### config.mk
export PLATFORM = ihp-sg13g2
export DESIGN_NAME = fetch_request_unit_flat
export DESIGN_NICKNAME = d
export VERILOG_FILES = /design/src/rtl/cpu_types_pkg.sv /design/src/rtl/fetch_request_unit_if.sv /design/src/rtl/npc_calc.sv /design/src/rtl/fetch_request_unit.sv /design/src/flat_wrapper.sv
export SDC_FILE = /design/constraint.sdc
export NUM_CORES = 1
export LEC_CHECK = 0
export ABC_AREA = 1
export BUFFER_PORTS_ARGS = -buffer_cell sg13g2_buf_2
export CAP_MARGIN = 30
export CELL_PAD_IN_SITES_DETAIL_PLACEMENT = 0
export CELL_PAD_IN_SITES_GLOBAL_PLACEMENT = 2
export CORE_ASPECT_RATIO = 1.5
export CORE_MARGIN = 20
export CORE_UTILIZATION = 30
export CTS_CLUSTER_SIZE = 5
export DETAILED_ROUTE_END_ITERATION = 8
export HOLD_SLACK_MARGIN = 0.08
export PLACE_DENSITY = 0.87
export SLEW_MARGIN = 20
export SYNTH_ARGS = -nofsm -noshare
export SYNTH_HDL_FRONTEND = slang
export SYNTH_HIERARCHICAL = 1
export SYNTH_SLANG_ARGS = --single-unit
### constraint.sdc
create_clock -name CLK -period 3 [get_ports CLK]
set_input_delay 0.45 -clock CLK [delete_from_list [all_inputs] [get_ports CLK]]
set_output_delay 0.45 -clock CLK [all_outputs]
set_load 0.02 [all_outputs]
### src/rtl/cpu_types_pkg.sv
// cpu_types_pkg -- shared types for the fetch request unit.
//   word_t        : 32-bit machine word
//   fetch_state_t : FETCH / DATA / HALTED
//   pc_ctrl_t     : control-flow bits steering next-PC selection
// No ports (package).
package cpu_types_pkg;

   typedef logic [31:0] word_t;

   typedef enum logic [1:0] {
      FETCH  = 2'd0,
      DATA   = 2'd1,
      HALTED = 2'd2
   } fetch_state_t;

   typedef struct packed {
      logic jumpreg;
      logic jump;
      logic branch_take;
   } pc_ctrl_t;

   localparam word_t WORD_STEP = 32'd4;

endpackage

### src/rtl/fetch_request_unit_if.sv
// fetch_request_unit_if -- groups the decode-side controls, memory handshakes
// and PC outputs of the fetch request unit.
//   slave  : the fetch unit (drives pc, pc_plus4, requests, halt_out, mem_err,
//            state_dbg; samples everything else)
//   master : the surrounding pipeline / memory model
// Handshake: a request output (imemREN, dmemREN, dmemWEN) stays asserted until
// the matching hit (ihit for instruction reads, dhit for data accesses) is
// seen on a rising clock edge; the transfer completes on that edge.
interface fetch_request_unit_if;
   import cpu_types_pkg::*;

   logic         ihit;
   logic         dhit;
   logic         branch_take;
   logic         jump;
   logic         jumpreg;
   logic [15:0]  immediate;
   logic [25:0]  j_addr;
   word_t        jregaddr;
   logic         halt;
   logic         dREN_in;
   logic         dWEN_in;
   word_t        pc;
   word_t        pc_plus4;
   logic         imemREN;
   logic         dmemREN;
   logic         dmemWEN;
   logic         halt_out;
   logic         mem_err;
   fetch_state_t state_dbg;

   modport slave (
      input  ihit, dhit, branch_take, jump, jumpreg, immediate, j_addr,
             jregaddr, halt, dREN_in, dWEN_in,
      output pc, pc_plus4, imemREN, dmemREN, dmemWEN, halt_out, mem_err,
             state_dbg
   );

   modport master (
      output ihit, dhit, branch_take, jump, jumpreg, immediate, j_addr,
             jregaddr, halt, dREN_in, dWEN_in,
      input  pc, pc_plus4, imemREN, dmemREN, dmemWEN, halt_out, mem_err,
             state_dbg
   );

endinterface

### src/rtl/npc_calc.sv
// npc_calc -- combinational next-PC selection.
//   pc, ctrl (jumpreg/jump/branch_take), immediate, j_addr, jregaddr : in
//   npc      : selected next PC (jumpreg > jump > branch > pc+4)
//   pc_plus4 : pc + 4 (wraps modulo 2^32)
module npc_calc
   import cpu_types_pkg::*;
(
   input  word_t       pc,
   input  pc_ctrl_t    ctrl,
   input  logic [15:0] immediate,
   input  logic [25:0] j_addr,
   input  word_t       jregaddr,
   output word_t       npc,
   output word_t       pc_plus4
);

   word_t br_off;

   assign pc_plus4 = pc + WORD_STEP;
   // Word offset: sign-extend then scale by 4.
   assign br_off   = {{14{immediate[15]}}, immediate, 2'b00};

   always_comb begin
      npc = pc_plus4;
      if (ctrl.jumpreg)
         npc = jregaddr;
      else if (ctrl.jump)
         npc = {pc_plus4[31:28], j_addr, 2'b00};
      else if (ctrl.branch_take)
         npc = pc_plus4 + br_off;
   end

endmodule

### src/rtl/fetch_request_unit.sv
// fetch_request_unit -- holds the PC, issues instruction reads, forwards
// decoded loads/stores as data requests and stops on HALT.
//   CLK, nRST : clock, asynchronous active-low reset
//   bus       : fetch_request_unit_if.slave (controls, hits, pc/requests out)
// Parameters: PC_INIT (reset PC), TIMEOUT_CYCLES (data wait limit).
// Optional feature macro MEM_TIMEOUT_EN: bounds the DATA wait; on expiry it
// raises mem_err and halt_out and halts. Undefined: DATA waits forever and
// mem_err is tied to 0.
module fetch_request_unit
   import cpu_types_pkg::*;
#(
   parameter word_t PC_INIT        = 32'h0000_0000,
   parameter int    TIMEOUT_CYCLES = 255
) (
   input logic                  CLK,
   input logic                  nRST,
   fetch_request_unit_if.slave  bus
);

   fetch_state_t state_q, state_d;
   word_t        pc_q, pc_d;
   word_t        npc_q, npc_d;
   logic         dren_q, dren_d;
   logic         dwen_q, dwen_d;
   logic         halt_q, halt_d;
   word_t        npc;
   word_t        pc_plus4;
   pc_ctrl_t     ctrl;

`ifdef MEM_TIMEOUT_EN
   localparam int CNT_W = ($clog2(TIMEOUT_CYCLES + 1) > 8) ?
                          $clog2(TIMEOUT_CYCLES + 1) : 8;
   logic [CNT_W-1:0] cnt_q, cnt_d;
   logic             err_q, err_d;
`else
   // TIMEOUT_CYCLES only matters when the timeout is built in.
   logic unused_timeout_cfg;
   assign unused_timeout_cfg = ^TIMEOUT_CYCLES;
`endif

   assign ctrl = '{jumpreg: bus.jumpreg, jump: bus.jump,
                   branch_take: bus.branch_take};

   npc_calc u_npc_calc (
      .pc        (pc_q),
      .ctrl      (ctrl),
      .immediate (bus.immediate),
      .j_addr    (bus.j_addr),
      .jregaddr  (bus.jregaddr),
      .npc       (npc),
      .pc_plus4  (pc_plus4)
   );

   // State register
   always_ff @(posedge CLK or negedge nRST) begin
      if (!nRST) begin
         state_q <= FETCH;
         pc_q    <= PC_INIT;
         npc_q   <= '0;
         dren_q  <= 1'b0;
         dwen_q  <= 1'b0;
         halt_q  <= 1'b0;
`ifdef MEM_TIMEOUT_EN
         cnt_q   <= '0;
         err_q   <= 1'b0;
`endif
      end else begin
         state_q <= state_d;
         pc_q    <= pc_d;
         npc_q   <= npc_d;
         dren_q  <= dren_d;
         dwen_q  <= dwen_d;
         halt_q  <= halt_d;
`ifdef MEM_TIMEOUT_EN
         cnt_q   <= cnt_d;
         err_q   <= err_d;
`endif
      end
   end

   // Next-state logic
   always_comb begin
      state_d = state_q;
      pc_d    = pc_q;
      npc_d   = npc_q;
      dren_d  = dren_q;
      dwen_d  = dwen_q;
      halt_d  = halt_q;
`ifdef MEM_TIMEOUT_EN
      cnt_d   = cnt_q;
      err_d   = err_q;
`endif
      unique case (state_q)
         FETCH: begin
            if (bus.ihit) begin
               // HALT beats any decoded memory op.
               if (bus.halt) begin
                  state_d = HALTED;
                  halt_d  = 1'b1;
               end else if (bus.dREN_in || bus.dWEN_in) begin
                  state_d = DATA;
                  dren_d  = bus.dREN_in;
                  dwen_d  = bus.dWEN_in;
                  npc_d   = npc;
`ifdef MEM_TIMEOUT_EN
                  cnt_d   = '0;
`endif
               end else begin
                  pc_d = npc;
               end
            end
         end
         DATA: begin
            // dhit wins over a timeout expiring on the same edge.
            if (bus.dhit) begin
               state_d = FETCH;
               pc_d    = npc_q;
               dren_d  = 1'b0;
               dwen_d  = 1'b0;
`ifdef MEM_TIMEOUT_EN
            end else if (cnt_q == CNT_W'(TIMEOUT_CYCLES - 1)) begin
               // This edge closes the TIMEOUT_CYCLES-th waiting cycle.
               state_d = HALTED;
               dren_d  = 1'b0;
               dwen_d  = 1'b0;
               halt_d  = 1'b1;
               err_d   = 1'b1;
            end else begin
               cnt_d = cnt_q + CNT_W'(1);
`endif
            end
         end
         HALTED: begin
         end
         default: state_d = FETCH;
      endcase
   end

   // Output logic
   always_comb begin
      bus.pc        = pc_q;
      bus.pc_plus4  = pc_plus4;
      bus.imemREN   = (state_q == FETCH);
      bus.dmemREN   = dren_q;
      bus.dmemWEN   = dwen_q;
      bus.halt_out  = halt_q;
      bus.state_dbg = state_q;
`ifdef MEM_TIMEOUT_EN
      bus.mem_err   = err_q;
`else
      bus.mem_err   = 1'b0;
`endif
   end

endmodule

### src/flat_wrapper.sv
// flat-port wrapper written by rule: the top's interface ports become plain ports
module fetch_request_unit_flat import cpu_types_pkg::*;
#(
   parameter word_t PC_INIT        = 32'h0000_0000,
   parameter int    TIMEOUT_CYCLES = 255
)
  (CLK, nRST, bus_ihit, bus_dhit, bus_branch_take, bus_jump, bus_jumpreg, bus_immediate, bus_j_addr, bus_jregaddr, bus_halt, bus_dREN_in, bus_dWEN_in, bus_pc, bus_pc_plus4, bus_imemREN, bus_dmemREN, bus_dmemWEN, bus_halt_out, bus_mem_err, bus_state_dbg);
  fetch_request_unit_if bus_i ();
  input logic CLK;
  input logic nRST;
  input wire logic [$bits(bus_i.ihit)-1:0] bus_ihit;
  input wire logic [$bits(bus_i.dhit)-1:0] bus_dhit;
  input wire logic [$bits(bus_i.branch_take)-1:0] bus_branch_take;
  input wire logic [$bits(bus_i.jump)-1:0] bus_jump;
  input wire logic [$bits(bus_i.jumpreg)-1:0] bus_jumpreg;
  input wire logic [$bits(bus_i.immediate)-1:0] bus_immediate;
  input wire logic [$bits(bus_i.j_addr)-1:0] bus_j_addr;
  input wire logic [$bits(bus_i.jregaddr)-1:0] bus_jregaddr;
  input wire logic [$bits(bus_i.halt)-1:0] bus_halt;
  input wire logic [$bits(bus_i.dREN_in)-1:0] bus_dREN_in;
  input wire logic [$bits(bus_i.dWEN_in)-1:0] bus_dWEN_in;
  output wire logic [$bits(bus_i.pc)-1:0] bus_pc;
  output wire logic [$bits(bus_i.pc_plus4)-1:0] bus_pc_plus4;
  output wire logic [$bits(bus_i.imemREN)-1:0] bus_imemREN;
  output wire logic [$bits(bus_i.dmemREN)-1:0] bus_dmemREN;
  output wire logic [$bits(bus_i.dmemWEN)-1:0] bus_dmemWEN;
  output wire logic [$bits(bus_i.halt_out)-1:0] bus_halt_out;
  output wire logic [$bits(bus_i.mem_err)-1:0] bus_mem_err;
  output wire logic [$bits(bus_i.state_dbg)-1:0] bus_state_dbg;
  assign bus_i.ihit = bus_ihit;
  assign bus_i.dhit = bus_dhit;
  assign bus_i.branch_take = bus_branch_take;
  assign bus_i.jump = bus_jump;
  assign bus_i.jumpreg = bus_jumpreg;
  assign bus_i.immediate = bus_immediate;
  assign bus_i.j_addr = bus_j_addr;
  assign bus_i.jregaddr = bus_jregaddr;
  assign bus_i.halt = bus_halt;
  assign bus_i.dREN_in = bus_dREN_in;
  assign bus_i.dWEN_in = bus_dWEN_in;
  assign bus_pc = bus_i.pc;
  assign bus_pc_plus4 = bus_i.pc_plus4;
  assign bus_imemREN = bus_i.imemREN;
  assign bus_dmemREN = bus_i.dmemREN;
  assign bus_dmemWEN = bus_i.dmemWEN;
  assign bus_halt_out = bus_i.halt_out;
  assign bus_mem_err = bus_i.mem_err;
  assign bus_state_dbg = bus_i.state_dbg;
  fetch_request_unit #(.PC_INIT(PC_INIT), .TIMEOUT_CYCLES(TIMEOUT_CYCLES)) u_core (.CLK(CLK), .nRST(nRST), .bus(bus_i));
endmodule
==> results of run 1 <==
[worst max-delay path, delay by kind of cell, from the launching register on]
family	cells	cell delay, ns
buffers and inverters	7	0.48
DFF	1	0.18
xor gates and xnor gates	1	0.11
and+or+nand+nor	21	1.72
[worst max path at each step]
stage                   endpoint  slack, ns  depth (start not counted)
2_1_floorplan  u_core/bus.pc[30]      -0.43                         36
3_3_place_gp   u_core/bus.pc[30]      -0.15                         40
3_5_place_dp   u_core/bus.pc[30]      -0.23                         40
4_1_cts         bus_pc_plus4[31]      -0.40                         28
5_1_grt        u_core/bus.pc[31]      -0.53                         36
6_report        bus_pc_plus4[31]      -0.26                         29
[layout by cell type, fill, tap and decap left out, types with 32 or more instances in the layout]
cell type	instances
buf_1	282
buf_2	157
nand2_1	115
inv_1	107
nand2_2	100
o21ai_1	85
nor2_1	80
nand3_1	78
dfrbpq_1	68
a21oi_1	52
xnor2_1	32
[power groups by stage]
| stage | clock network [µW] | registers (µW) | logic [µW] |
|---|---|---|---|
| CTS | 1180 | 2000 | 3020 |
| floorplan | 0 | 2110 | 1660 |
| finish | 1160 | 1990 | 3140 |
| global placement | 0 | 2000 | 2720 |
| detailed placement | 0 | 2000 | 2740 |
| global route | 1220 | 2020 | 3490 |
[registers in the layout, indices dropped and copies added, names as in the netlist]
| name | cells |
|---|---|
| u_core/bus.state_dbg | 2 |
| u_core/bus.pc | 32 |
| u_core/bus.dmemREN | 1 |
| u_core/npc_q | 32 |
| u_core/bus.dmemWEN | 1 |
| u_core/bus.halt_out | 1 |
[cell families (layout without fill, tap and decap cells)]
logic type             count (synthesis)  after routing  synth area share
other                                  1              1          0.000672
XOR/XNOR                              49             49            0.0658
AO/OA/AOI/OAI                        164            164             0.141
flip-flops                            69             69             0.313
AND/OR/NAND/NOR                      448            448             0.361
buffers and inverters                163            597             0.119
[metal layers]
metal	track usage	wire, µm	up-vias
Metal1	-	-	3752
Metal2	0.209	17500	2925
Metal3	0.109	12000	144
Metal4	0.00195	784	4
Metal5	0	27	-
[area by class of cell]
| type | count | area share |
|---|---|---|
| multi-input cells | 661 | 0.419 |
| repair buffers | 456 | 0.258 |
| flip-flops and latches | 69 | 0.225 |
| clock buffers | 17 | 0.0499 |
| inverters | 113 | 0.0432 |
| clock inverters | 11 | 0.00399 |
| tie cells | 1 | 0.000483 |
[per-stage QoR]
step                      utilization  hold WS [ns]  setup TNS, ns  cells  setup slack [ns]
after CTS                       0.425         0.281          -7.11   1348            -0.399
after global placement          0.377         0.273          -1.01   1222            -0.154
after floorplan                     -         0.268          -2.72    894            -0.429
final                           0.429         0.277          -2.47   1328            -0.260
after detailed placement        0.377         0.278          -1.89   1222            -0.231
after global routing            0.429         0.301         -10.75   1328            -0.529
[what timing repair did]
item	4_1_cts	5_1_grt
setup buffers	106	21
setup endpoints to repair	18	50
endpoints found under the hold margin	0	0
resized for setup	34	48
hold buffers	0	0
pin swaps	44	44
==> run_results.csv, run 1 <==
group,metric,value,unit
final_layout,design_area,15000,µm²
power,power,6300,µW
worst_setup_path,r2r_end,"u_core/bus.pc[31]",
power,p_leak,1.32,µW
worst_setup_path,critPathKind,"reg -> out",
route,drtPass1Iterations,5,
global_route,grt_usage,0.0766,
floorplan,core-area,35100,µm²
final_layout,drive_gt1_frac,0.263,
worst_setup_path,slowest_stage,"dfrbpq_1",
sta,setup_viol,21,
route,wirelength,30300,µm
floorplan,rows,60,
min_path,min_from,"u_core/bus.halt_out",
sta,tightest_slew,0.475,ns
yosys,syn_inst,894,
status,status,"complete, but fails checks",
min_path,worstHoldPathType,"reg -> reg",
yosys,post-synth-top-count-cell,"nand2_1",
yosys,synth_flop_cell,"dfrbpq_1",
power,p_sw_frac,0.359,
clock_tree,h-tree-depth,4,
yosys,avgSynthCellArea,12.1,µm²
floorplan,die_h,272,µm
yosys,ys_ff_latch,69,
worst_setup_path,r2r_start,"u_core/bus.pc[3]",
floorplan,design.die.area,53100,µm²
worst_setup_path,critPathLaunch,"u_core/bus.pc[3]",
sta,clock_skew,0.00781,ns
clock_tree,clkTransAtPathRegs,0.03,ns
worst_setup_path,ff2ff_path_depth,38,
route,drtAntennaViolNets,0,
power,seq_power_share,0.316,
power,switching_power,2260,µW
sta,hold_violations,0,
power,pwr-share-clk,0.185,
final_layout,nFillCells,2345,
sta,fin_crit_sh,1.09,
run,drv_cap,0,
placed_design,gp_congestion,0.538,
worst_setup_path,cp_max_fo,2,
route,drt-initial-drc-count,333,
worst_setup_path,cpPeakStageDelay,0.18,ns
yosys,synth_fp_nets,978,
power,p_int,4040,µW
sta,clock.fmax,307,MHz
route,vias,6825,
final_layout,area_growth,39.0,%
route,wl_per_cell,22.8,µm
power,vdd_drop_max,12.4,mV
sta,worst_slew_margin_rel,0.810,
worst_setup_path,worstPathRequired,2.55,ns
worst_setup_path,r2r_setup_slack,-0.25,ns
sta,drv_fanout,1,
min_path,hold_end,"u_core/bus.halt_out",
route,drc,0,
floorplan,io_pins,155,
floorplan,start_util,0.308,
sta,slew_viol_final,0,
status,violations,"fanout limit, setup timing",
worst_setup_path,critPathArrivalTime,2.81,ns
min_path,min_path_cells,1,
clock_tree,insertion_delay,0.30,ns
global_route,grt_pass1_wl,46200,µm
placed_design,postPlaceCellArea,13200,µm²
placed_design,portBuffers,153,
yosys,yosys.cell_types.count,31,
floorplan,die_x,195,µm
floorplan,taps,0,
yosys,yosysTopAreaCell,"dfrbpq_1",
power,power_frac_comb,0.499,
clock_tree,cts_buffers,17,
sta,rsz0062_at_grt,"true",
clock_tree,cts.sinks,69,
final_layout,diodes,0,
yosys,yosys-top-cells-count,"nand2_1 (135), inv_1 (108), nor2_1 (89)",
final_layout,regArea,3380,µm²
global_route,grt_max_degree,17,
yosys,yosys_warnings,5,
clock_tree,cts_root_buffer,"buf_8",
global_route,grt_pass1_vias,6832,
yosys,netlist.area_leader.share,0.313,
clock_tree,cts_tree,"done",
global_route,antenna_found_initial,0,
clock_tree,clock_path_buffers,2,
yosys,synth.area.top_cells,"dfrbpq_1 (31%), nand2_1 (9.1%), nand2_2 (8.1%)",
global_route,overflow,0,
worst_setup_path,cpMostUsedCell,"nand2_2",
final_layout,multi_input_area,6300,µm²
sta,min_period,3.26,ns
yosys,yosysSeqAreaShare,0.313,
placed_design,post-dp-hpwl,24300,µm
worst_setup_path,critPathCaptureType,"primary output",
power,power_density,419,nW/µm²
final_layout,nNetsFinal,1403,
worst_setup_path,startpoint_type,"flop",
sta,fin_ws,-0.260,ns
route,via_per_inst,5.14,
yosys,synth_area,10800,µm²
Power figures use the tool's default switching activity.
==> run 2, diff against run 1 <==
--- a/config.mk
+++ b/config.mk
@@ -13,6 +13,7 @@
 export CORE_ASPECT_RATIO = 1.5
 export CORE_MARGIN = 20
 export CORE_UTILIZATION = 30
+export CTS_BUF_LIST = sg13g2_buf_8
 export CTS_CLUSTER_SIZE = 5
 export DETAILED_ROUTE_END_ITERATION = 8
 export HOLD_SLACK_MARGIN = 0.08
==> run 2 against run 1 <==
Effect of this change: worst hold slack better by 0.00082 ns; sequential power about the same; clock-buffer cell count unchanged; clock power down 38%; via count about the same; power down 7.6%; critical path depth up 10; the flow still finishes with violations (fanout limit, setup timing); combinational power about the same; global-route usage about the same.
==> run_results.csv, run 2 (synthesis gave the netlist of run 1 again) <==
group,metric,value,unit
status,status,"complete, but fails checks",
status,violations,"fanout limit, setup timing",
floorplan,design.die.area,53100,µm²
clock_tree,cts_buffers,17,
clock_tree,cts_root_buffer,"buf_8",
sta,clock.fmax,304,MHz
sta,slew_viol_final,0,
final_layout,nFillCells,2380,
sta,tightest_slew,0.476,ns
worst_setup_path,ff2ff_path_depth,39,
worst_setup_path,critPathArrivalTime,3.40,ns
worst_setup_path,r2r_end,"u_core/bus.pc[31]",
final_layout,layout_common_cells,"buf_1 (282), buf_2 (169), nand2_1 (116)",
worst_setup_path,cpPeakStageDelay,0.18,ns
route,vias,6828,
global_route,grt_pass1_vias,6822,
worst_setup_path,startpoint_type,"flop",
placed_design,post-place-ws,-0.231,ns
placed_design,postPlaceCellArea,13200,µm²
sta,fin_hold_ws,0.278,ns
sta,fin_crit_sh,1.10,
worst_setup_path,slowest_stage,"dfrbpq_1",
floorplan,die_h,272,µm
placed_design,portBuffers,153,
power,vdd_drop_max,6.79,mV
final_layout,drive_gt1_frac,0.266,
route,drt-initial-drc-count,392,
worst_setup_path,critPathLaunch,"u_core/bus.pc[3]",
power,power,5820,µW
worst_setup_path,r2r_setup_slack,-0.29,ns
clock_tree,cts.sinks,69,
floorplan,io_pins,155,
sta,worst_slew_margin_rel,0.810,
worst_setup_path,worstPathRequired,3.11,ns
sta,setup_viol,17,
route,drtPass1Iterations,4,
worst_setup_path,r2r_start,"u_core/bus.pc[3]",
clock_tree,clock_path_buffers,2,
final_layout,area_growth,35.7,%
min_path,worstHoldPathType,"reg -> reg",
clock_tree,insertion_delay,0.23,ns
worst_setup_path,critPathCaptureType,"flop",
floorplan,rows,60,
worst_setup_path,critical_path.endpoint,"u_core/bus.pc[31]",
global_route,grt_max_degree,17,
worst_setup_path,critPathKind,"reg -> reg",
floorplan,die_x,195,µm
route,wirelength,30300,µm
power,p_leak,1.33,µW
clock_tree,clkTransAtPathRegs,0.03,ns
run,drv_cap,0,
global_route,overflow,0,
final_layout,nNetsFinal,1411,
clock_tree,cts_tree,"done",
power,power_density,397,nW/µm²
worst_setup_path,cpMostUsedCell,"nand2_2",
final_layout,final_common_cell,"buf_1",
final_layout,design_area,14700,µm²
worst_setup_path,cp_max_fo,3,
route,via_per_inst,5.11,
sta,drv_fanout,1,
placed_design,gp_congestion,0.538,
route,drc,0,
final_layout,diodes,0,
route,wl_per_cell,22.7,µm
sta,rsz0062_at_grt,"true",
global_route,grt_usage,0.0770,
global_route,grt_pass1_wl,46300,µm
clock_tree,h-tree-depth,4,
placed_design,post-dp-hpwl,24300,µm
sta,min_period,3.29,ns
global_route,antenna_found_initial,0,
floorplan,taps,0,
sta,hold_violations,0,
route,drtAntennaViolNets,0,
floorplan,core-area,35100,µm²
sta,fin_ws,-0.288,ns
sta,clock_skew,0.00388,ns
floorplan,start_util,0.308,
run 2: changes by cell type in the layout (fill, tap and decap cells not counted), sizes merged:
cell	previous run	this run
buf	473	481
run 2: how the worst min path moves through the flow:
stage | start | to | slack, ns | cells past startpoint
after floorplan | u_core/npc_q[30] | u_core/npc_q[30] | 0.27 | 2
after global placement | u_core/bus.halt_out | u_core/bus.halt_out | 0.27 | 1
after detailed placement | u_core/bus.halt_out | u_core/bus.halt_out | 0.28 | 1
after CTS | u_core/bus.halt_out | u_core/bus.halt_out | 0.28 | 1
after global routing | u_core/bus.halt_out | u_core/bus.halt_out | 0.30 | 1
final | u_core/bus.halt_out | u_core/bus.halt_out | 0.28 | 1
run 2: through the flow:
| step | setup TNS, ns | utilization | std cells |
|---|---|---|---|
| final | -2.14 | 0.418 | 1336 |
| after global routing | -9.09 | 0.418 | 1336 |
| after CTS | -5.75 | 0.418 | 1366 |
| after detailed placement | -1.89 | 0.377 | 1222 |
| after global placement | -1.01 | 0.377 | 1222 |
| after floorplan | -2.72 | - | 894 |
run 2: final cells by class:
class,count,area (µm²),area share
sequential,69,3380,0.231
inverter,113,646,0.0440
clock buffer,17,401,0.0273
timing repair buffer,464,3870,0.264
tie,1,7.26,0.000495
clock inverter,11,59.9,0.00408
multi-input combinational,661,6300,0.430
run 2: repair_timing:
action,4_1_cts,5_1_grt
setup buffers,123,28
endpoints found under the setup margin,16,49
gates resized for setup,32,52
hold buffers,0,0
pin swaps,40,42
run 2: where the power goes:
group	total (µW)	internal (µW)	switching (µW)
Sequential	1990	1810	181
Combinational	3110	1390	1720
Clock	718	423	293
Total	5820	3620	2200
run 2: routing by layer:
metal / track usage / wire length, µm / up-vias
Metal1: - / - / 3759
Metal2: 0.211 / 17500 / 2968
Metal3: 0.109 / 12100 / 101
Metal4: 0.000931 / 734 / 0
Metal5: 0 / 0 / -
run 2: worst max-delay path, delay by kind of cell (launching register included):
kind | cells | cell delay (ns)
buffers and inverters | 6 | 0.44
XOR/XNOR | 1 | 0.12
AND/OR/NAND/NOR | 30 | 2.27
flip-flops | 1 | 0.18
AO/OA/AOI/OAI | 2 | 0.16
==> run 3, diff against run 2 <==
--- a/config.mk
+++ b/config.mk
@@ -10,7 +10,7 @@
 export CAP_MARGIN = 30
 export CELL_PAD_IN_SITES_DETAIL_PLACEMENT = 0
 export CELL_PAD_IN_SITES_GLOBAL_PLACEMENT = 2
-export CORE_ASPECT_RATIO = 1.5
+export CORE_ASPECT_RATIO = 0.5
 export CORE_MARGIN = 20
 export CORE_UTILIZATION = 30
 export CTS_BUF_LIST = sg13g2_buf_8
==> run 3 against run 2 <==
Effect of this change: the flow still finishes with violations (fanout limit, setup timing); setup slack better by 0.037 ns; sequential power hardly changed; clock-buffer cell count did not move; critical path depth unchanged; via count increased by 2.6%; critical path type unchanged; critical endpoint is now u_core/bus.pc[30]; largest cell class unchanged; largest power group unchanged; highest routed layer is now Metal5.
==> run_results.csv, run 3 (synthesis gave the netlist of run 1 again) <==
group,metric,value,unit
status,status,"complete, but fails checks",
status,violations,"fanout limit, setup timing",
final_layout,nNetsFinal,1398,
route,vias,7006,
floorplan,die_x,308,µm
sta,setup_viol,19,
route,via_per_inst,5.28,
route,wl_metal4,736,µm
worst_setup_path,startpoint_type,"flop",
route,drtPass1Iterations,4,
sta,drv_fanout,1,
sta,clock_skew,0.0114,ns
sta,worst_slew_margin_rel,0.812,
sta,min_period,3.25,ns
worst_setup_path,worstPathRequired,3.11,ns
placed_design,postPlaceCellArea,13100,µm²
power,power,5930,µW
sta,rsz0062_at_grt,"true",
route,wl_metal3,11800,µm
final_layout,diodes,0,
placed_design,portBuffers,153,
final_layout,drive_gt1_frac,0.287,
sta,fin_ws,-0.251,ns
sta,hold_violations,0,
floorplan,rows,34,
global_route,antenna_found_initial,0,
final_layout,final_cells,1327,
power,vdd_drop_max,11.0,mV
final_layout,post-route-util,0.427,
worst_setup_path,critPathArrivalTime,3.36,ns
final_layout,design_area,14700,µm²
clock_tree,cts.sinks,69,
floorplan,taps,0,
run,drv_cap,0,
global_route,grt_pass1_wl,47100,µm
placed_design,post-dp-hpwl,24200,µm
floorplan,start_util,0.314,
clock_tree,insertion_delay,0.24,ns
placed_design,gp_congestion,0.475,
clock_tree,h-tree-depth,4,
worst_setup_path,critPathKind,"reg -> reg",
sta,slew_viol_final,0,
floorplan,design.die.area,53700,µm²
route,wl_metal2,18000,µm
sta,fin_crit_sh,1.08,
worst_setup_path,cpPeakStageDelay,0.19,ns
clock_tree,cts_root_buffer,"buf_8",
global_route,overflow,0,
route,wirelength,30600,µm
final_layout,final_common_cell,"buf_1",
worst_setup_path,cp_max_fo,4,
worst_setup_path,critPathCaptureType,"flop",
clock_tree,cts_hold_buf,0,
clock_tree,clkTransAtPathRegs,0.03,ns
global_route,grt_usage,0.0745,
floorplan,die_h,174,µm
clock_tree,cts_tree,"done",
power,p_leak,1.30,µW
sta,setup_total_negative_slack,-2.68,ns
worst_setup_path,cpMostUsedCell,"nand2_2",
global_route,grt_pass1_vias,7086,
sta,clock.fmax,308,MHz
power,power_density,404,nW/µm²
clock_tree,cts_buffers,17,
route,drt-initial-drc-count,339,
global_route,grt_max_degree,17,
floorplan,io_pins,155,
final_layout,area_growth,35.9,%
worst_setup_path,slowest_stage,"dfrbpq_2",
sta,tightest_slew,0.471,ns
clock_tree,clock_path_buffers,2,
route,wl_per_cell,23.0,µm
min_path,worstHoldPathType,"reg -> reg",
placed_design,dp.cells,1215,
route,drc,0,
final_layout,layout_common_cells,"buf_1 (269), buf_2 (170), nand2_2 (119)",
floorplan,core-area,34400,µm²
route,drtAntennaViolNets,0,
## run 3: layout make-up
class | count | area, µm²
Clock inverter | 15 | 81.6
Fill cell | 2274 | 19700
Multi-Input combinational cell | 661 | 6400
Tie cell | 1 | 7.26
Timing Repair Buffer | 451 | 3770
Inverter | 113 | 639
Clock buffer | 17 | 401
Sequential cell | 69 | 3390
## run 3: worst max-delay path: cells and delay by family (launching register included)
family	cells	cell delay [ns]
compound gates	2	0.11
xor+xnor	3	0.40
flops	1	0.19
simple gates	30	2.23
buf+inv	4	0.22
## run 3: metal layers
layer	part of all wire	global-route usage	up-vias
Metal5	0.00078	0	-
Metal4	0.024	0.00349	2
Metal3	0.39	0.108	123
Metal2	0.59	0.195	3151
Metal1	-	-	3730
## run 3: per-stage QoR
step	setup slack (ns)	hold slack (ns)
6_report	-0.251	0.285
5_1_grt	-0.623	0.298
4_1_cts	-0.151	0.289
3_5_place_dp	-0.293	0.279
3_3_place_gp	-0.239	0.274
2_1_floorplan	-0.429	0.268
## run 3: where the power goes
part           total (µW)  internal, µW  switching [µW]
logic                3210          1420            1790
clock network         720           427             292
registers            2000          1810             188
total                5930          3660            2270
## run 3: path summary, 6_finish.rpt
check	start	to	slack, ns	cells after the start
max in group asynchronous	nRST	u_core/bus.pc[11]	1.81	4
min in group asynchronous	nRST	u_core/npc_q[19]	0.44	1
setup reg to reg	u_core/bus.pc[3]	u_core/bus.pc[30]	-0.25	39
setup / recovery	u_core/bus.pc[3]	u_core/bus.pc[30]	-0.25	39
hold / removal	u_core/bus.halt_out	u_core/bus.halt_out	0.29	1
hold reg to reg	u_core/bus.halt_out	u_core/bus.halt_out	0.29	1
## run 3: repair_timing
action	CTS	global route
gates resized for setup	40	75
setup buffers	94	34
pin swaps	26	42
cloned	0	0
setup endpoints to repair	17	42
endpoints found under the hold margin	0	0
